==> src/rtl/vga_timing_pkg.sv <==
// Shared 800x600@60 timing defaults and test-pattern index encoding for the
// VGA sync and colour modules.
package vga_timing_pkg;

    localparam int unsigned DEF_H_VISIBLE = 800;
    localparam int unsigned DEF_H_FRONT   = 40;
    localparam int unsigned DEF_H_SYNC    = 128;
    localparam int unsigned DEF_H_BACK    = 88;
    localparam int unsigned DEF_H_TOTAL   = DEF_H_VISIBLE + DEF_H_FRONT + DEF_H_SYNC + DEF_H_BACK;

    localparam int unsigned DEF_V_VISIBLE = 600;
    localparam int unsigned DEF_V_FRONT   = 1;
    localparam int unsigned DEF_V_SYNC    = 4;
    localparam int unsigned DEF_V_BACK    = 23;
    localparam int unsigned DEF_V_TOTAL   = DEF_V_VISIBLE + DEF_V_FRONT + DEF_V_SYNC + DEF_V_BACK;

    localparam logic DEF_SYNC_POL = 1'b1;

    localparam int unsigned DEF_PATTERN_NUM        = 4;
    localparam int unsigned DEF_FRAMES_PER_PATTERN = 120;

    typedef enum logic [1:0] {
        PAT_BARS     = 2'd0,
        PAT_GRID     = 2'd1,
        PAT_GRADIENT = 2'd2,
        PAT_SOLID    = 2'd3
    } pattern_e;

    // Advance with wrap from num-1 back to the first pattern.
    function automatic logic [1:0] next_pattern(input logic [1:0] cur, input int unsigned num);
        return (32'(cur) >= num - 1) ? 2'd0 : cur + 2'd1;
    endfunction

endpackage

==> src/rtl/vga_pattern_scheduler_module.sv <==
// Frame-based test-pattern scheduler: manual requests collapse into one
// advance per frame, otherwise auto-advance every FRAMES_PER_PATTERN frames.
module vga_pattern_scheduler_module
    import vga_timing_pkg::*;
#(
    parameter int unsigned PATTERN_NUM        = DEF_PATTERN_NUM,
    parameter int unsigned FRAMES_PER_PATTERN = DEF_FRAMES_PER_PATTERN
) (
    input  logic       CLK,
    input  logic       RST,
    input  logic       Auto_En,
    input  logic       Next_Pattern,
    input  logic       Frame_End,
    output logic [1:0] Pattern_Sel
);

    localparam int unsigned FCW = (FRAMES_PER_PATTERN > 1) ? $clog2(FRAMES_PER_PATTERN) : 1;
    localparam logic [FCW-1:0] FRAME_LAST = FCW'(FRAMES_PER_PATTERN - 1);

    logic [FCW-1:0] frame_cnt;
    logic           pending;

    always_ff @(posedge CLK or posedge RST) begin
        if (RST) begin
            Pattern_Sel <= '0;
            frame_cnt   <= '0;
            pending     <= 1'b0;
        end else if (Frame_End) begin
            // A request on the boundary cycle itself is kept for the next frame.
            pending <= Next_Pattern;
            if (pending) begin
                Pattern_Sel <= next_pattern(Pattern_Sel, PATTERN_NUM);
                frame_cnt   <= '0;
            end else if (Auto_En) begin
                if (frame_cnt == FRAME_LAST) begin
                    Pattern_Sel <= next_pattern(Pattern_Sel, PATTERN_NUM);
                    frame_cnt   <= '0;
                end else begin
                    frame_cnt <= frame_cnt + FCW'(1);
                end
            end
        end else if (Next_Pattern) begin
            pending <= 1'b1;
        end
    end

endmodule

==> src/rtl/vga_sync_module.sv <==
// VGA timing controller: h/v counters, registered pixel address and ready,
// sync pulses delayed one extra stage to line up with the colour register.
module vga_sync_module
    import vga_timing_pkg::*;
#(
    parameter int unsigned H_VISIBLE          = DEF_H_VISIBLE,
    parameter int unsigned H_FRONT            = DEF_H_FRONT,
    parameter int unsigned H_SYNC             = DEF_H_SYNC,
    parameter int unsigned H_BACK             = DEF_H_BACK,
    parameter int unsigned V_VISIBLE          = DEF_V_VISIBLE,
    parameter int unsigned V_FRONT            = DEF_V_FRONT,
    parameter int unsigned V_SYNC             = DEF_V_SYNC,
    parameter int unsigned V_BACK             = DEF_V_BACK,
    parameter logic        SYNC_POL           = DEF_SYNC_POL,
    parameter int unsigned PATTERN_NUM        = DEF_PATTERN_NUM,
    parameter int unsigned FRAMES_PER_PATTERN = DEF_FRAMES_PER_PATTERN
) (
    input  logic        CLK,
    input  logic        RST,
    input  logic        Auto_En,
    input  logic        Next_Pattern,
    output logic        Ready_Sig,
    output logic [10:0] Column_Addr_Sig,
    output logic [9:0]  Row_Addr_Sig,
    output logic        HSYNC_Sig,
    output logic        VSYNC_Sig,
    output logic        Frame_Start_Sig,
    output logic [1:0]  Pattern_Sel
);

    localparam int unsigned H_TOTAL = H_VISIBLE + H_FRONT + H_SYNC + H_BACK;
    localparam int unsigned V_TOTAL = V_VISIBLE + V_FRONT + V_SYNC + V_BACK;

    localparam logic [10:0] H_LAST     = 11'(H_TOTAL - 1);
    localparam logic [10:0] H_VIS_END  = 11'(H_VISIBLE);
    localparam logic [10:0] H_SYNC_BEG = 11'(H_VISIBLE + H_FRONT);
    localparam logic [10:0] H_SYNC_END = 11'(H_VISIBLE + H_FRONT + H_SYNC);
    localparam logic [9:0]  V_LAST     = 10'(V_TOTAL - 1);
    localparam logic [9:0]  V_VIS_END  = 10'(V_VISIBLE);
    localparam logic [9:0]  V_SYNC_BEG = 10'(V_VISIBLE + V_FRONT);
    localparam logic [9:0]  V_SYNC_END = 10'(V_VISIBLE + V_FRONT + V_SYNC);

    logic [10:0] h_cnt;
    logic [9:0]  v_cnt;
    logic        h_end;
    logic        frame_end;
    logic        visible;
    logic        h_sync_on;
    logic        v_sync_on;
    logic        hsync_s1;
    logic        vsync_s1;

    always_comb begin
        h_end     = (h_cnt == H_LAST);
        frame_end = h_end && (v_cnt == V_LAST);
        visible   = (h_cnt < H_VIS_END) && (v_cnt < V_VIS_END);
        h_sync_on = (h_cnt >= H_SYNC_BEG) && (h_cnt < H_SYNC_END);
        v_sync_on = (v_cnt >= V_SYNC_BEG) && (v_cnt < V_SYNC_END);
    end

    always_ff @(posedge CLK or posedge RST) begin
        if (RST) begin
            h_cnt <= '0;
            v_cnt <= '0;
        end else if (h_end) begin
            h_cnt <= '0;
            v_cnt <= (v_cnt == V_LAST) ? '0 : v_cnt + 10'd1;
        end else begin
            h_cnt <= h_cnt + 11'd1;
        end
    end

    always_ff @(posedge CLK or posedge RST) begin
        if (RST) begin
            Ready_Sig       <= 1'b0;
            Column_Addr_Sig <= '0;
            Row_Addr_Sig    <= '0;
            Frame_Start_Sig <= 1'b0;
            hsync_s1        <= ~SYNC_POL;
            vsync_s1        <= ~SYNC_POL;
            HSYNC_Sig       <= ~SYNC_POL;
            VSYNC_Sig       <= ~SYNC_POL;
        end else begin
            Ready_Sig       <= visible;
            Column_Addr_Sig <= visible ? h_cnt : '0;
            Row_Addr_Sig    <= visible ? v_cnt : '0;
            Frame_Start_Sig <= (h_cnt == '0) && (v_cnt == '0);
            hsync_s1        <= h_sync_on ? SYNC_POL : ~SYNC_POL;
            vsync_s1        <= v_sync_on ? SYNC_POL : ~SYNC_POL;
            HSYNC_Sig       <= hsync_s1;
            VSYNC_Sig       <= vsync_s1;
        end
    end

    vga_pattern_scheduler_module #(
        .PATTERN_NUM        (PATTERN_NUM),
        .FRAMES_PER_PATTERN (FRAMES_PER_PATTERN)
    ) u_sched (
        .CLK          (CLK),
        .RST          (RST),
        .Auto_En      (Auto_En),
        .Next_Pattern (Next_Pattern),
        .Frame_End    (frame_end),
        .Pattern_Sel  (Pattern_Sel)
    );

endmodule

==> config.mk <==
export PLATFORM = ihp-sg13g2
export DESIGN_NAME = vga_sync_module
export DESIGN_NICKNAME = d
export VERILOG_FILES = /design/src/rtl/vga_timing_pkg.sv /design/src/rtl/vga_pattern_scheduler_module.sv /design/src/rtl/vga_sync_module.sv
export SDC_FILE = /design/constraint.sdc
export NUM_CORES = 1
export LEC_CHECK = 0
export ABC_CLOCK_PERIOD_IN_PS = 3000
export BUFFER_PORTS_ARGS = -buffer_cell sg13g2_buf_2
export CAP_MARGIN = 20
export CELL_PAD_IN_SITES_DETAIL_PLACEMENT = 2
export CELL_PAD_IN_SITES_GLOBAL_PLACEMENT = 2
export CORE_MARGIN = 18
export CORE_UTILIZATION = 43
export DETAILED_ROUTE_END_ITERATION = 7
export GPL_ROUTABILITY_DRIVEN = 0
export PLACE_DENSITY = 0.85
export SLEW_MARGIN = 30
export SYNTH_ARGS = -nofsm -noshare
export SYNTH_HDL_FRONTEND = slang
export SYNTH_SLANG_ARGS = --single-unit
==> constraint.sdc <==
create_clock -name CLK -period 3 [get_ports CLK]
set_input_delay 0.15 -clock CLK [delete_from_list [all_inputs] [get_ports CLK]]
set_output_delay 0.15 -clock CLK [all_outputs]
set_load 0.005 [all_outputs]
==> ihp-sg13g2_excerpts/config.mk <==
# Excerpt of ihp-sg13g2/config.mk
# A value set with ?= is a default, which the design's own settings replace.
export DONT_USE_CELLS += \
sg13g2_lgcp_1 \
sg13g2_sighold \
sg13g2_slgcp_1 \
sg13g2_dfrbp_2
export CORE_MARGIN ?= 17.5
export PLACE_DENSITY ?= 0.65
export MIN_ROUTING_LAYER    ?= Metal2
export MAX_ROUTING_LAYER    ?= Metal5
==> ihp-sg13g2_excerpts/tech.lef <==
# Excerpt of ihp-sg13g2/lef/sg13g2_tech.lef
LAYER Metal2
  TYPE ROUTING ;
  DIRECTION VERTICAL ;
  PITCH 0.48 ;
  WIDTH 0.20 ;
END Metal2
LAYER Metal3
  TYPE ROUTING ;
  DIRECTION HORIZONTAL ;
  PITCH 0.42 ;
  WIDTH 0.20 ;
END Metal3
LAYER Metal4
  TYPE ROUTING ;
  DIRECTION VERTICAL ;
  PITCH 0.48 ;
  WIDTH 0.20 ;
END Metal4
LAYER Metal5
  TYPE ROUTING ;
  DIRECTION HORIZONTAL ;
  PITCH 0.42 ;
  WIDTH 0.20 ;
END Metal5
# Excerpt of ihp-sg13g2/lef/sg13g2_stdcell.lef
SITE CoreSite
  CLASS CORE ;
  SIZE 0.48 BY 3.78 ;
END CoreSite
==> ihp-sg13g2_excerpts/setRC.tcl <==
# Excerpt of ihp-sg13g2/setRC.tcl
# Resistance in kohm and capacitance in pF, per um of wire. Final timing uses extracted values instead.
set_layer_rc -layer Metal2 -resistance 2.53519E-03 -capacitance 1.69121E-04
set_layer_rc -layer Metal3 -resistance 1.54329E-03 -capacitance 1.82832E-04
set_layer_rc -layer Metal4 -resistance 6.31424E-04 -capacitance 1.66454E-04
set_layer_rc -layer Metal5 -resistance 6.84051E-04 -capacitance 8.57431E-05
set_wire_rc -signal -resistance 2.07259E-03 -capacitance 1.73072E-04
set_wire_rc -clock -resistance 2.48603E-03 -capacitance 1.44812E-04
==> ihp-sg13g2_excerpts/cells.lib <==
/* Parts of the Liberty data used for synthesis and timing (excerpt, values as in the source).
   Cells: for some kinds of gate, the type with the most total area after synthesis (run 1). It also
   covers part of the worst setup path after layout (run 1). Some of that path's arcs have their
   delay table, with only the index points near the path's slews and loads. Where several tables fit
   an arc's edges, the slowest sets its delay; tables that set no delay on this path are left out.
   Other cells, attributes and tables are omitted. */
/* ihp-sg13g2/lib/sg13g2_stdcell_typ_1p20V_25C.lib */
library (sg13g2_stdcell_typ_1p20V_25C) {
  delay_model : table_lookup;
  capacitive_load_unit (1,pf);
  leakage_power_unit : "1pW";
  time_unit : "1ns";
  voltage_unit : "1V";
  nom_temperature : 25;
  nom_voltage : 1.2;
  operating_conditions (sg13g2_stdcell_typ_1p20V_25C) {
    process : 1;
    temperature : 25;
    voltage : 1.2;
  }
  lu_table_template (TIMING_DELAY_7x7ds1) {
    variable_1 : input_net_transition;
    variable_2 : total_output_net_capacitance;
  }
  cell (sg13g2_and2_1) {
    area : 9.072;
    cell_leakage_power : 137.61;
    pin (X) {
      direction : "output";
      function : "(A*B)";
    }
    pin (A) {
      direction : "input";
      capacitance : 0.00254256;
      rise_capacitance : 0.00254437;
      fall_capacitance : 0.00254074;
    }
    pin (B) {
      direction : "input";
      capacitance : 0.00253612;
      rise_capacitance : 0.0025895;
      fall_capacitance : 0.00248274;
    }
  }
  cell (sg13g2_buf_1) {
    area : 7.2576;
    pin (X) {
      direction : "output";
      function : "A";
      timing () {
        related_pin : "A";
        timing_sense : positive_unate;
        timing_type : combinational;
        cell_rise (TIMING_DELAY_7x7ds1) {
          index_1 ("0.174, 0.3294");
          index_2 ("0.0234, 0.039");
          values ( \
            "0.170779, 0.214343", \
            "0.202704, 0.246186" \
          );
        }
      }
    }
    pin (A) {
      direction : "input";
      capacitance : 0.00226339;
      rise_capacitance : 0.00229273;
      fall_capacitance : 0.00223405;
    }
  }
  cell (sg13g2_dfrbpq_1) {
    area : 48.9888;
    cell_leakage_power : 510.516;
    pin (Q) {
      direction : "output";
      function : "IQ";
      timing () {
        related_pin : "CLK";
        timing_sense : non_unate;
        timing_type : rising_edge;
        cell_fall (TIMING_DELAY_7x7ds1) {
          index_1 ("0.0186, 0.0966");
          index_2 ("0.001, 0.0234, 0.039");
          values ( \
            "0.154285, 0.209118, 0.243731", \
            "0.191894, 0.246853, 0.281603" \
          );
        }
      }
    }
    pin (CLK) {
      direction : "input";
      capacitance : 0.00276968;
      rise_capacitance : 0.00296935;
      fall_capacitance : 0.00253673;
    }
    pin (D) {
      direction : "input";
      capacitance : 0.00141962;
      rise_capacitance : 0.00140953;
      fall_capacitance : 0.00142972;
    }
    pin (RESET_B) {
      direction : "input";
      capacitance : 0.00508666;
      rise_capacitance : 0.00509659;
      fall_capacitance : 0.00507838;
    }
    ff (IQ,IQN) {
      clear : "RESET_B'";
      clocked_on : "CLK";
      next_state : "D";
    }
  }
  cell (sg13g2_nand4_1) {
    area : 10.8864;
    pin (Y) {
      direction : "output";
      function : "!(A*B*C*D)";
      timing () {
        related_pin : "A";
        timing_sense : negative_unate;
        timing_type : combinational;
        cell_fall (TIMING_DELAY_7x7ds1) {
          index_1 ("0.0186, 0.0966, 0.174");
          index_2 ("0.001, 0.0234");
          values ( \
            "0.0571422, 0.23621", \
            "0.0832838, 0.269501", \
            "0.101703, 0.302745" \
          );
        }
      }
    }
    pin (A) {
      direction : "input";
      capacitance : 0.00287103;
      rise_capacitance : 0.00290247;
      fall_capacitance : 0.00283958;
    }
    pin (B) {
      direction : "input";
      capacitance : 0.00301034;
      rise_capacitance : 0.00310698;
      fall_capacitance : 0.00291369;
    }
    pin (C) {
      direction : "input";
      capacitance : 0.00302907;
      rise_capacitance : 0.00313842;
      fall_capacitance : 0.00291972;
    }
    pin (D) {
      direction : "input";
      capacitance : 0.00299934;
      rise_capacitance : 0.00312127;
      fall_capacitance : 0.00287742;
    }
  }
  cell (sg13g2_nor3_2) {
    area : 16.3296;
    pin (Y) {
      direction : "output";
      function : "!(A+B+C)";
      timing () {
        related_pin : "C";
        timing_sense : negative_unate;
        timing_type : combinational;
        cell_rise (TIMING_DELAY_7x7ds1) {
          index_1 ("0.0186, 0.0966, 0.174");
          index_2 ("0.001, 0.0468");
          values ( \
            "0.0462979, 0.253526", \
            "0.0695274, 0.282839", \
            "0.0837911, 0.313448" \
          );
        }
      }
    }
    pin (A) {
      direction : "input";
      capacitance : 0.00575969;
      rise_capacitance : 0.00569391;
      fall_capacitance : 0.00582547;
    }
    pin (B) {
      direction : "input";
      capacitance : 0.0057518;
      rise_capacitance : 0.00575015;
      fall_capacitance : 0.00575344;
    }
    pin (C) {
      direction : "input";
      capacitance : 0.00557185;
      rise_capacitance : 0.00574315;
      fall_capacitance : 0.00540054;
    }
  }
  cell (sg13g2_o21ai_1) {
    area : 9.072;
    cell_leakage_power : 126.64;
    pin (Y) {
      direction : "output";
      function : "!((A1+A2)*B1)";
    }
    pin (A1) {
      direction : "input";
      capacitance : 0.00337155;
      rise_capacitance : 0.00346418;
      fall_capacitance : 0.00327892;
    }
    pin (A2) {
      direction : "input";
      capacitance : 0.0033406;
      rise_capacitance : 0.00352754;
      fall_capacitance : 0.00315366;
    }
    pin (B1) {
      direction : "input";
      capacitance : 0.00320963;
      rise_capacitance : 0.00329962;
      fall_capacitance : 0.00311964;
    }
  }
  cell (sg13g2_or3_1) {
    area : 12.7008;
    pin (X) {
      direction : "output";
      function : "(A+B+C)";
      timing () {
        related_pin : "A";
        timing_sense : positive_unate;
        timing_type : combinational;
        cell_fall (TIMING_DELAY_7x7ds1) {
          index_1 ("0.0186, 0.0966");
          index_2 ("0.001, 0.0234");
          values ( \
            "0.132965, 0.207909", \
            "0.159973, 0.235072" \
          );
        }
      }
    }
    pin (A) {
      direction : "input";
      capacitance : 0.00259423;
      rise_capacitance : 0.00260481;
      fall_capacitance : 0.00258366;
    }
    pin (B) {
      direction : "input";
      capacitance : 0.00252763;
      rise_capacitance : 0.00256438;
      fall_capacitance : 0.00249088;
    }
    pin (C) {
      direction : "input";
      capacitance : 0.00240308;
      rise_capacitance : 0.00249939;
      fall_capacitance : 0.00230678;
    }
  }
  cell (sg13g2_xnor2_1) {
    area : 14.5152;
    cell_leakage_power : 194.767;
    pin (Y) {
      direction : "output";
      function : "!(A^B)";
    }
    pin (A) {
      direction : "input";
      capacitance : 0.00562179;
      rise_capacitance : 0.00565498;
      fall_capacitance : 0.0055886;
    }
    pin (B) {
      direction : "input";
      capacitance : 0.00508831;
      rise_capacitance : 0.00510961;
      fall_capacitance : 0.00506701;
    }
  }
  cell (sg13g2_xor2_1) {
    area : 14.5152;
    pin (X) {
      direction : "output";
      function : "(A^B)";
      timing () {
        related_pin : "B";
        timing_sense : positive_unate;
        timing_type : combinational;
        when : "!A";
        cell_rise (TIMING_DELAY_7x7ds1) {
          index_1 ("0.0186, 0.0966, 0.174");
          index_2 ("0.001, 0.0234");
          values ( \
            "0.0748588, 0.203347", \
            "0.106176, 0.236836", \
            "0.127468, 0.258204" \
          );
        }
      }
    }
    pin (A) {
      direction : "input";
      capacitance : 0.00574527;
      rise_capacitance : 0.00581365;
      fall_capacitance : 0.00567688;
    }
    pin (B) {
      direction : "input";
      capacitance : 0.00513561;
      rise_capacitance : 0.00521677;
      fall_capacitance : 0.00505445;
    }
  }
}
# Word level (Yosys, flattened, before mapping)
# Index checks and enable logic that the tools add are counted.
# totals
regBits	58
out_inout_bits	27
elab_cells	54
# classes
add_sub_neg	4
n_lt_le_gt_ge	7
eq_ne	3
muxes	15
reduce_logical	12
# ops
operator	n
11-bit by 10-bit less-than comparator with 1-bit output, second input constant	2
11-bit 2-to-1 mux	2
7-bit 2-to-1 mux	3
10-bit less-than comparator, second input constant	2
10-bit 2-to-1 mux	2
11-bit by 1-bit adder with 11-bit output, second input constant	1
11-bit == test, second input constant	1
11-bit by 10-bit greater-or-equal comparator with 1-bit output, second input constant	1
11-bit logical NOT	1
10-bit by 1-bit adder with 10-bit output, second input constant	1
10-bit == test, second input constant	1
10-bit greater-or-equal comparator, second input constant	1
10-bit logical NOT	1
2-bit 2-to-1 mux	4
7-bit by 1-bit adder with 7-bit output, second input constant	1
7-bit == test, second input constant	1
2-bit nonzero test	3
1-bit logical AND	5
1-bit 2-to-1 mux	4
3-bit AND reduction	1
2-bit by 1-bit adder with 2-bit output, second input constant	1
2-bit greater-or-equal comparator, second input constant	1
2-bit AND reduction	1

# Longest topological paths before layout
# Gate-level depths: netlist (run 1).
# logic_depth
ltp_word	5
ltp_mapped	7
mapped_depth_nobuf	5

# Cells and area by module
# Synthesis (run 1) repeated with hierarchy kept, for this count alone.
# hier_totals
cells_unflattened	218
area_unflattened_um2	4419.8
# by_module_without_submodules
mod	n_inst	cells_per_inst	area_each_um2	seq_area_each_um2
vga_sync_module	1	160	3461.9	2302.5
vga_pattern_scheduler_module	1	58	958.0	489.9

# Least setup slack after synthesis (run 1)
# No wires, ideal clock.
# synth_timing
kind	flip-flop to flip-flop
from	reg h_cnt[7]
to	reg v_cnt[8]
setup_time_ns	0.123
arrival_time_ns	1.142
t_required_ns	2.877
slack_ns	1.735
path_stages_with_launch	6
cell_sequence	dfrbpq_1 > or3_1 > nor4_2 > and4_1 > nand4_1 > xnor2_1
# synth_via
elab_chain_len	1
# synth_lines
item	line_no	rtl
from (decl)	vga_sync_module.sv:43	logic [10:0] h_cnt;
from (signal assigned)	vga_sync_module.sv:69	h_cnt <= h_cnt + 11'd1;
11-bit == test	vga_sync_module.sv:54	h_end = (h_cnt == H_LAST);
to (signal assigned)	vga_sync_module.sv:67	v_cnt <= (v_cnt == V_LAST) ? '0 : v_cnt + 10'd1;
to (decl)	vga_sync_module.sv:44	logic [9:0] v_cnt;
# No other way between the ends.
# A chain may end at the register's enable or synchronous reset.

# Worst setup path after layout (run 1)
# layout_timing
from	reg h_cnt[7]
to	reg u_sched.Pattern_Sel[1]
# layout_via
elab_chain_len	3
# layout_lines
item	line_no	rtl
11-bit == test	vga_sync_module.sv:54	
1-bit logical AND	vga_sync_module.sv:55	frame_end = h_end && (v_cnt == V_LAST);
3-bit AND reduction (no source line)	-	
to (signal assigned)	vga_pattern_scheduler_module.sv:32	Pattern_Sel <= next_pattern(Pattern_Sel, PATTERN_NUM);
to (signal assigned)	vga_pattern_scheduler_module.sv:36	Pattern_Sel <= next_pattern(Pattern_Sel, PATTERN_NUM);
to (decl)	vga_pattern_scheduler_module.sv:14	output logic [1:0] Pattern_Sel
# No other way between the ends.

# Use of the excerpt's cells after synthesis (run 1)
# synth_cell_usage
lib_cell	n	total_area_um2
dfrbpq_1	57	2792.4
and2_1	27	244.9
xnor2_1	16	232.2
o21ai_1	15	136.1
xor2_1	5	72.6
nand4_1	5	54.4
buf_1	5	36.3
nor3_2	1	16.3
or3_1	1	12.7
other types (20)	86	811.0
total	218	4409.0

# Cell delays on the worst setup path of the routed design (run 1)
# Loads are pin plus wire capacitance. Wire resistance can move a delay away from a plain table lookup.
# layout_path_start
kind	flip-flop to flip-flop
launch_clock_arrival_ns	0.3275
# layout_arcs
lib_cell	pins	edges	input_wire_delay_ns	in_slew_ns	load_cap_pF	cell_delay_ns	t_out_ns
dfrbpq_1	CLK -> Q	rise -> fall	0.0000	0.0295	0.0269	0.2221	0.5496
or3_1	A -> X	fall -> fall	0.0002	0.0882	0.0161	0.2076	0.7574
nor4_2	D -> Y	fall -> rise	0.0002	0.0744	0.0219	0.2069	0.9645
buf_1	A -> X	rise -> rise	0.0003	0.2379	0.0238	0.1849	1.1497
nand4_1	A -> Y	rise -> fall	0.0003	0.1045	0.0132	0.1877	1.3377
buf_1	A -> X	fall -> fall	0.0001	0.1806	0.0448	0.2123	1.5501
nor3_2	C -> Y	fall -> rise	0.0009	0.1444	0.0092	0.1185	1.6694
xor2_1	B -> X	rise -> rise	0.0001	0.1081	0.0042	0.1279	1.7974
# layout_capture
arrival_time_ns	1.7974
t_required_ns	3.1999
slack_ns	1.4025

==> results of run 1 <==
[sequential cells by signal (all words and copies together) (netlist names)]
register             count
h_cnt                   11
Ready_Sig                1
Row_Addr_Sig            10
hsync_s1                 1
Column_Addr_Sig         10
u_sched.pending          1
VSYNC_Sig                1
u_sched.frame_cnt        7
vsync_s1                 1
u_sched.Pattern_Sel      2
Frame_Start_Sig          1
v_cnt                   10
HSYNC_Sig                1
[critical path, cell delays in order, from the launching register on]
cell	delay, ns
dfrbpq_1	0.22
or3_1	0.21
nor4_2	0.21
buf_1	0.18
nand4_1	0.19
buf_1	0.21
nor3_2	0.12
xor2_1	0.13
[power groups by stage]
stage	Sequential [W]	Clock, W	Combinational, W
CTS	0.00101	0.000643	0.0000144
detailed placement	0.00102	0	0.0000133
global placement	0.00102	0	0.0000130
global route	0.00101	0.000677	0.0000159
finish	0.00101	0.000629	0.0000141
floorplan	0.00102	0	0.00000741
[synthesized netlist by cell type]
master,count
a21oi_1,3
a221oi_1,1
and2_1,27
and3_1,2
and4_1,6
buf_1,5
buf_2,1
buf_4,1
dfrbpq_1,57
inv_1,6
mux2_1,2
nand2_1,9
nand2b_1,9
nand3_1,7
nand3b_1,1
nand4_1,5
nor2_1,15
nor2b_1,4
nor3_1,8
nor3_2,1
nor4_1,4
nor4_2,1
o21ai_1,15
or2_1,4
or3_1,1
or3_2,1
tielo,1
xnor2_1,16
xor2_1,5
[worst max-delay path by stage]
stage	startpoint	endpoint	slack [ns]
2_1_floorplan	RST	Column_Addr_Sig[0]	1.64
3_3_place_gp	v_cnt[3]	Column_Addr_Sig[5]	1.50
3_5_place_dp	h_cnt[6]	u_sched.Pattern_Sel[1]	1.42
4_1_cts	h_cnt[6]	u_sched.Pattern_Sel[1]	1.41
5_1_grt	h_cnt[6]	u_sched.Pattern_Sel[1]	1.26
6_report	h_cnt[7]	u_sched.Pattern_Sel[1]	1.40
[cell families (layout without fill, tap and decap cells)]
kind of cell / count (synthesis) / after routing / synth area share, %
AOI/OAI and AO/OA: 19 / 19 / 4.03
xor gates and xnor gates: 21 / 21 / 6.91
buffers and inverters: 13 / 75 / 2.10
DFF: 57 / 57 / 63.3
muxes: 2 / 2 / 0.823
other: 1 / 1 / 0.165
and+or+nand+nor: 105 / 105 / 22.6
[what timing repair did]
| action | in CTS | in global routing |
|---|---|---|
| gates resized for setup | 0 | 0 |
| hold buffers | 1 | 0 |
| endpoints found under the hold margin | 1 | 0 |
| setup endpoints to repair | 0 | 0 |
[metal layers]
metal	GRT usage, %	up-vias	routed length, um
Metal5	0	-	0
Metal4	0	0	18
Metal3	8.27	5	3020
Metal2	16.7	748	4590
Metal1	-	900	-
[layout make-up]
cell class | count | area (um2) | share of cell area [%]
Tie cell | 1 | 7.26 | 0.140
Timing Repair Buffer | 45 | 388 | 7.51
Inverter | 6 | 32.7 | 0.632
Clock buffer | 17 | 392 | 7.58
Sequential cell | 57 | 2790 | 54.0
Clock inverter | 7 | 38.1 | 0.737
Multi-Input combinational cell | 147 | 1520 | 29.4
[metrics by stage]
stage / total power (W) / util (%) / cells / hold WS (ns)
floorplan: 0.00103 / - / 218 / 0.184
global placement: 0.00104 / 47.7 / 255 / 0.185
detailed placement: 0.00104 / 47.7 / 255 / 0.186
CTS: 0.00167 / 52.2 / 280 / 0.128
global route: 0.00171 / 52.2 / 280 / 0.124
finish: 0.00166 / 52.2 / 280 / 0.132
==> impl_metrics.toml, run 1 <==
[worst_setup_path]
r2r-start = "h_cnt[7]"
cp.arrival_ns = 1.80
crit_path_start_kind = "flip-flop"
required_ns = 3.20
worstSetupEndpointType = "flip-flop"
ff2ff_path_depth = 7
r2r_end = "u_sched.Pattern_Sel[1]"
reg2reg_slack_ns = 1.40
path_max_fanout = 8
crit_type = "flip-flop to flip-flop"

[timing]
maxSlewHeadroom_pct = 81.6
setup_viol = 0
fmax_mhz = 626
rsz0062_at_grt = "false"
hold_viol = 0
worst_pin_slew_ns = 0.461
skew_ns = 0.00384
fanout_violations = 1
fin_crit_ns = 1.60
worst_slack_ns = 1.40
fin_crit_sh_pct = 53.2
final_max_slew_viol_count = 0
finalSetupTns_ns = 0

[yosys]
synth_top_area_share_pct = 63.3
synthTopCellsByArea = "dfrbpq_1 (63%), and2_1 (5.6%), xnor2_1 (5.3%), o21ai_1 (3.1%), nor2_1 (2.5%)"
synth_cells = 218
ys_seq_area_share_pct = 63.3
yosys.area.top_type = "dfrbpq_1"
avgSynthCellArea_um2 = 20.2
yosys_warnings = 1
synth-seq-cells = 57
synth_nets = 222
syn_area_um2 = 4410
yosys.cell_types.count = 29

[drt]
totalWireLength_um = 7630
vias = 1653
wl_per_cell_um = 27.2
first_iter_violations = 82
drc = 0
drt_first_pass_iters = 4
vias_per_cell = 5.90
drtAntennaViolNets = 0

[finish]
nets = 279
final_common_cell = "dfrbpq_1"
final_cell_mix = "dfrbpq_1 (57), buf_2 (29), and2_1 (27)"
drive_above_1_share_pct = 17.5
fillers = 594
syn2layout_area_growth_pct = 17.2
finalInstanceArea_um2 = 5170
diodes = 0

[flow_run]
drv_cap = 0

[clock_tree]
clk_latency_ns = 0.33
cts_buffers = 17
h-tree-depth = 4
post-cts-setup-buffers = 0
clockBufferDepth = 2
cts.sinks = 57
cts_tree = "built"
cts_root_buffer = "buf_4"
path_clk_slew_ns = 0.03

[placement]
place_worst_setup_slack_ns = 1.42
io_buffers = 29
dp_hpwl_um = 5520
placed_area_um2 = 4720

[power]
clkPwrFrac_pct = 38.0
switching_power_w = 0.000231
power_density_nw_per_um2 = 320
seqPwrFrac_pct = 61.2
p_int_w = 0.00142
leakage_nw = 320
ir_worst_vdd_v = 0.00546
netSwitchingFraction_pct = 14.0
combPwrFrac_pct = 0.9

[worst_hold_path]
hold_path.class = "primary input to async pin"

[global_routing]
grt_start_max_net_pins = 17
grt_pass1_vias = 1865
gr-total-overflow = 0
grt_usage_pct = 5.97
grt_pass1_wl_um = 12300
antenna_found_initial = 0

[status]
violations = "fanout limit"
status = "complete, but fails checks"

[floorplan]
ios = 31
rows = 26
die_w_um = 137
start_util_pct = 44.5
fp.dieH_um = 137
core_um2 = 9910
taps = 0
die-area_um2 = 18800
Note: power is estimated with default switching activity, not from simulation.
==> inputs of run 2 (changes only) <==
- ABC_CLOCK_PERIOD_IN_PS: 3000 -> 1550
- CORE_UTILIZATION: 43 -> 40
- PLACE_DENSITY: 0.85 -> 0.8
- clock period: 3 -> 1.55 ns (I/O delays scaled with it)
==> run 2 against run 1 <==
The run still ends with fanout limit unresolved; core utilization down 3.2 points; worst hold slack worse by 0.12 ns; clock-buffer cell count unchanged; clock skew about the same; largest cell class unchanged; via count up 3.3%; sequential power up 94%; maximum frequency up 15%; critical endpoint unchanged; critical path depth down 1; clock power up 96%.
==> impl_metrics.toml, run 2 (synthesis results as in run 1) <==
[worst_setup_path]
crit_family = "simple AND/OR/NAND/NOR gates"
worstSetupEndpointType = "flip-flop"
crit_type = "flip-flop to flip-flop"
crit_path_start_kind = "flip-flop"
crit_path_max_incr_delay_ns = 0.24
path_buf_inv = 1
slowest_stage = "dfrbpq_1"
ff2ff_path_depth = 6
cp.arrival_ns = 1.60
worstSetupPathDepth = 6
path_max_fanout = 8
crit_path_cell_trace = "and4_1 -> and3_1 -> nand4_1 -> buf_2 -> nor3_2 -> xor2_1"
required_ns = 1.75

[drt]
drc = 0
totalWireLength_um = 7890
drtAntennaViolNets = 0
routedLengthmetal2_um = 4670
first_iter_violations = 65
wl_per_cell_um = 27.4
vias_per_cell = 5.93
wl_metal4_um = 2
wl_metal3_um = 3220
drt_first_pass_iters = 4
vias = 1707

[placement]
placed_area_um2 = 4780
io_buffers = 29
dp_hpwl_um = 5790

[timing]
setup_viol = 0
fmax_mhz = 717
skew_ns = 0.00340
hold_viol = 0
rsz0062_at_grt = "false"
maxSlewHeadroom_pct = 86.9
final_max_slew_viol_count = 0
finalSetupTns_ns = 0
fin_crit_sh_pct = 90.0
fanout_violations = 1
fin_crit_ns = 1.39
worst_pin_slew_ns = 0.329

[flow_run]
drv_cap = 0

[clock_tree]
post-cts-setup-buffers = 0
cts_buffers = 17
path_clk_slew_ns = 0.03
cts_tree = "built"
h-tree-depth = 4
cts_root_buffer = "buf_4"
clk_latency_ns = 0.33
cts.sinks = 57
clockBufferDepth = 2

[floorplan]
core_um2 = 10700
die_w_um = 141
die-area_um2 = 19900
taps = 0
ios = 31
rows = 27
fp.dieH_um = 141
start_util_pct = 41.3

[finish]
diodes = 0
top_register = "h_cnt"
final_cell_mix = "dfrbpq_1 (57), buf_2 (32), and2_1 (27)"
finalInstanceArea_um2 = 5230
final_common_cell = "dfrbpq_1"
largest_reg_flops = 11
nets = 287
drive_above_1_share_pct = 18.1
syn2layout_area_growth_pct = 18.6

[status]
violations = "fanout limit"
status = "complete, but fails checks"

[power]
combPwrFrac_pct = 0.9
switching_power_w = 0.000461
seqPwrFrac_pct = 60.9
netSwitchingFraction_pct = 14.3
p_int_w = 0.00276
clkPwrFrac_pct = 38.2
leakage_nw = 365
ir_worst_vdd_v = 0.00593
power_density_nw_per_um2 = 615

[global_routing]
gr-total-overflow = 0
grt_pass1_vias = 1952
grt_start_max_net_pins = 17
grt_pass1_wl_um = 12900
antenna_found_initial = 0
grt_usage_pct = 6.06

[worst_hold_path]
hold_path.class = "primary input to async pin"
-- run 2: cell count changes in the layout (fill, tap and decap cells not counted) --
cell,before,now
buf_1,15,20
buf_2,29,32
-- run 2: cell type report --
type                    instances  area (um2)
fillers                       659        5450
flip-flops and latches         57        2790
multi-input cells             147        1520
repair buffers                 53         452
clock buffers                  17         392
clock inverters                 7        38.1
inverters                       6        32.7
tie cells                       1        7.26
-- run 2: final timing paths --
check | end | slack, ns | start
setup / recovery | u_sched.Pattern_Sel[1] | 0.16 | h_cnt[2]
hold / removal | Row_Addr_Sig[4] | 0.02 | RST
setup reg to reg | u_sched.Pattern_Sel[1] | 0.16 | h_cnt[2]
hold reg to reg | HSYNC_Sig | 0.19 | hsync_s1
max in group asynchronous | h_cnt[9] | 1.02 | RST
min in group CLK | u_sched.frame_cnt[0] | 0.15 | Auto_En
-- run 2: power by group through the flow --
stage / Combinational [W] / Sequential, W / Clock, W
floorplan: 0.0000143 / 0.00198 / 0
global placement: 0.0000267 / 0.00198 / 0
detailed placement: 0.0000274 / 0.00198 / 0
CTS: 0.0000293 / 0.00196 / 0.00126
global route: 0.0000319 / 0.00196 / 0.00132
finish: 0.0000283 / 0.00196 / 0.00123
-- run 2: timing repair --
action,CTS,global route
resized for setup,0,1
endpoints found under the setup margin,0,3
hold buffers,1,0
hold endpoints to repair,1,0
-- run 2: layer usage --
layer / vias to the layer above / global-route usage (%) / share of wire (%)
Metal2: 783 / 16.8 / 59
Metal1: 922 / - / -
Metal3: 2 / 8.49 / 41
Metal4: 0 / 0 / 0.025
Metal5: - / 0 / 0
-- run 2: per-stage QoR --
step / total power [W] / setup WS (ns) / hold slack, ns / instances / utilization, %
global route: 0.00331 / 0.0125 / 0.00101 / 288 / 49.0
detailed placement: 0.00201 / 0.150 / 0.186 / 263 / 44.8
finish: 0.00322 / 0.155 / 0.0160 / 288 / 49.0
global placement: 0.00201 / 0.216 / 0.185 / 263 / 44.8
CTS: 0.00324 / 0.120 / 0.00855 / 288 / 49.0
floorplan: 0.00200 / 0.265 / 0.184 / 218 / -
==> inputs of run 3 (changes only) <==
- ABC_CLOCK_PERIOD_IN_PS: 1550 -> 1800
- CORE_UTILIZATION: 40 -> 43
- PLACE_DENSITY: 0.8 -> 0.85
- clock period: 1.55 -> 1.8 ns (I/O delays scaled with it)
==> run 3 against run 2 <==
The run still ends with fanout limit unresolved; cell count shrank 2.1%; worst hold slack gained 0.12 ns; first-iteration DRC count grew 100%; non-clock buffer count shrank 6; sequential power shrank 14%; sequential share of layout area grew 0.32 points; die area shrank 5.2%; clock power shrank 15%; maximum frequency shrank 8.2%; largest cell class unchanged; largest power group unchanged.
==> impl_metrics.toml, run 3 (synthesis results as in run 1) <==
[drt]
first_iter_violations = 133
totalWireLength_um = 8180
drtAntennaViolNets = 0
drt_first_pass_iters = 4
drc = 0
vias_per_cell = 6.08
wl_per_cell_um = 29.0
vias = 1714

[clock_tree]
cts_buffers = 17
h-tree-depth = 4
clockBufferDepth = 2
cts_tree = "built"
cts.sinks = 57
post-cts-setup-buffers = 0
cts_hold_buf = 1
ctsResizeCount = 0
clk_latency_ns = 0.33
cts_root_buffer = "buf_4"
path_clk_slew_ns = 0.03

[finish]
final_common_cell = "dfrbpq_1"
multi_input_area_um2 = 1520
diodes = 0
fin_util_pct = 52.5
fillers = 588
finalInstanceArea_um2 = 5200
final_cell_mix = "dfrbpq_1 (57), buf_2 (30), and2_1 (27)"
largest_reg_flops = 11
drive_above_1_share_pct = 18.1
regArea_um2 = 2790
nets = 281
final_cell_count_no_fill = 282
syn2layout_area_growth_pct = 17.9
top_register = "h_cnt"

[worst_setup_path]
reg2reg_slack_ns = 0.28
crit_path_max_incr_delay_ns = 0.27
crit_family = "simple AND/OR/NAND/NOR gates"
crit_path_start_kind = "flip-flop"
worstSetupEndpointType = "flip-flop"
ff2ff_path_depth = 6
path_max_fanout = 8
path_buf_inv = 1
required_ns = 2.00
cp.arrival_ns = 1.72
r2r-start = "h_cnt[6]"
slowest_stage = "nand4_1"
crit_path_cell_trace = "or3_1 -> nor4_2 -> nand4_1 -> buf_1 -> nor3_2 -> xor2_1"
crit_type = "flip-flop to flip-flop"
r2r_end = "u_sched.Pattern_Sel[1]"

[status]
status = "complete, but fails checks"
violations = "fanout limit"

[power]
seqPwrFrac_pct = 61.1
netSwitchingFraction_pct = 14.0
power_density_nw_per_um2 = 531
p_int_w = 0.00238
combPwrFrac_pct = 1.0
ir_worst_vdd_v = 0.00490
switching_power_w = 0.000387
clkPwrFrac_pct = 37.9
leakage_nw = 321

[timing]
final_max_slew_viol_count = 0
fmax_mhz = 658
worst_pin_slew_ns = 0.482
skew_ns = 0.00253
maxSlewHeadroom_pct = 80.8
fin_crit_sh_pct = 84.4
setup_viol = 0
worst_slack_ns = 0.281
finalSetupTns_ns = 0
fin_crit_ns = 1.52
rsz0062_at_grt = "false"
fanout_violations = 1
hold_viol = 0

[flow_run]
drv_cap = 0

[worst_hold_path]
hold_path.class = "primary input to async pin"

[floorplan]
taps = 0
ios = 31
core_um2 = 9910
die_w_um = 137
die-area_um2 = 18800
start_util_pct = 44.5
rows = 26
fp.dieH_um = 137

[placement]
placed_area_um2 = 4750
io_buffers = 29
dp.cells = 257
dp_hpwl_um = 6080
place_worst_setup_slack_ns = 0.328

[global_routing]
antenna_found_initial = 0
gr-total-overflow = 0
grt_usage_pct = 6.53
grt_start_max_net_pins = 17
grt_pass1_vias = 1879
grt_pass1_wl_um = 13500
## run 3: cell types whose count changed in the layout (fill, tap and decap cells not counted)
cell,previous run,this run
buf_2,32,30
buf_1,20,15
buf_8,16,17
## run 3: metrics by stage
step                power [W]  hold WS [ns]
floorplan             0.00172         0.184
global placement      0.00173         0.185
detailed placement    0.00173         0.192
CTS                   0.00279         0.143
global route          0.00285         0.159
finish                0.00276         0.141
## run 3: power groups by stage
stage / clock (W) / combinational (W) / sequential [W]
global placement: 0 / 0.0000244 / 0.00170
floorplan: 0 / 0.0000123 / 0.00171
finish: 0.00105 / 0.0000264 / 0.00169
detailed placement: 0 / 0.0000255 / 0.00170
CTS: 0.00107 / 0.0000270 / 0.00169
global route: 0.00113 / 0.0000301 / 0.00169
## run 3: metal layers
layer,GRT usage (%),vias to the layer above,routed length [um]
Metal1,-,914,-
Metal2,19.0,768,5020
Metal3,8.54,32,3010
Metal4,0,0,150
Metal5,0,-,0
## run 3: final cells by class
type / count / area share (%)
clock buffer: 17 / 7.54
clock inverter: 7 / 0.733
inverter: 6 / 0.628
multi-input combinational: 147 / 29.2
sequential: 57 / 53.7
tie: 1 / 0.140
timing repair buffer: 47 / 8.09
## run 3: how the worst max path moves through the flow
| stage | slack [ns] | end | from | cells past startpoint |
|---|---|---|---|---|
| 2_1_floorplan | 0.50 | Column_Addr_Sig[0] | RST | 1 |
| 3_3_place_gp | 0.37 | Row_Addr_Sig[2] | v_cnt[3] | 6 |
| 3_5_place_dp | 0.33 | u_sched.Pattern_Sel[0] | h_cnt[7] | 6 |
| 4_1_cts | 0.29 | u_sched.Pattern_Sel[0] | h_cnt[6] | 6 |
| 5_1_grt | 0.14 | u_sched.Pattern_Sel[1] | h_cnt[6] | 6 |
| 6_report | 0.28 | u_sched.Pattern_Sel[1] | h_cnt[6] | 6 |
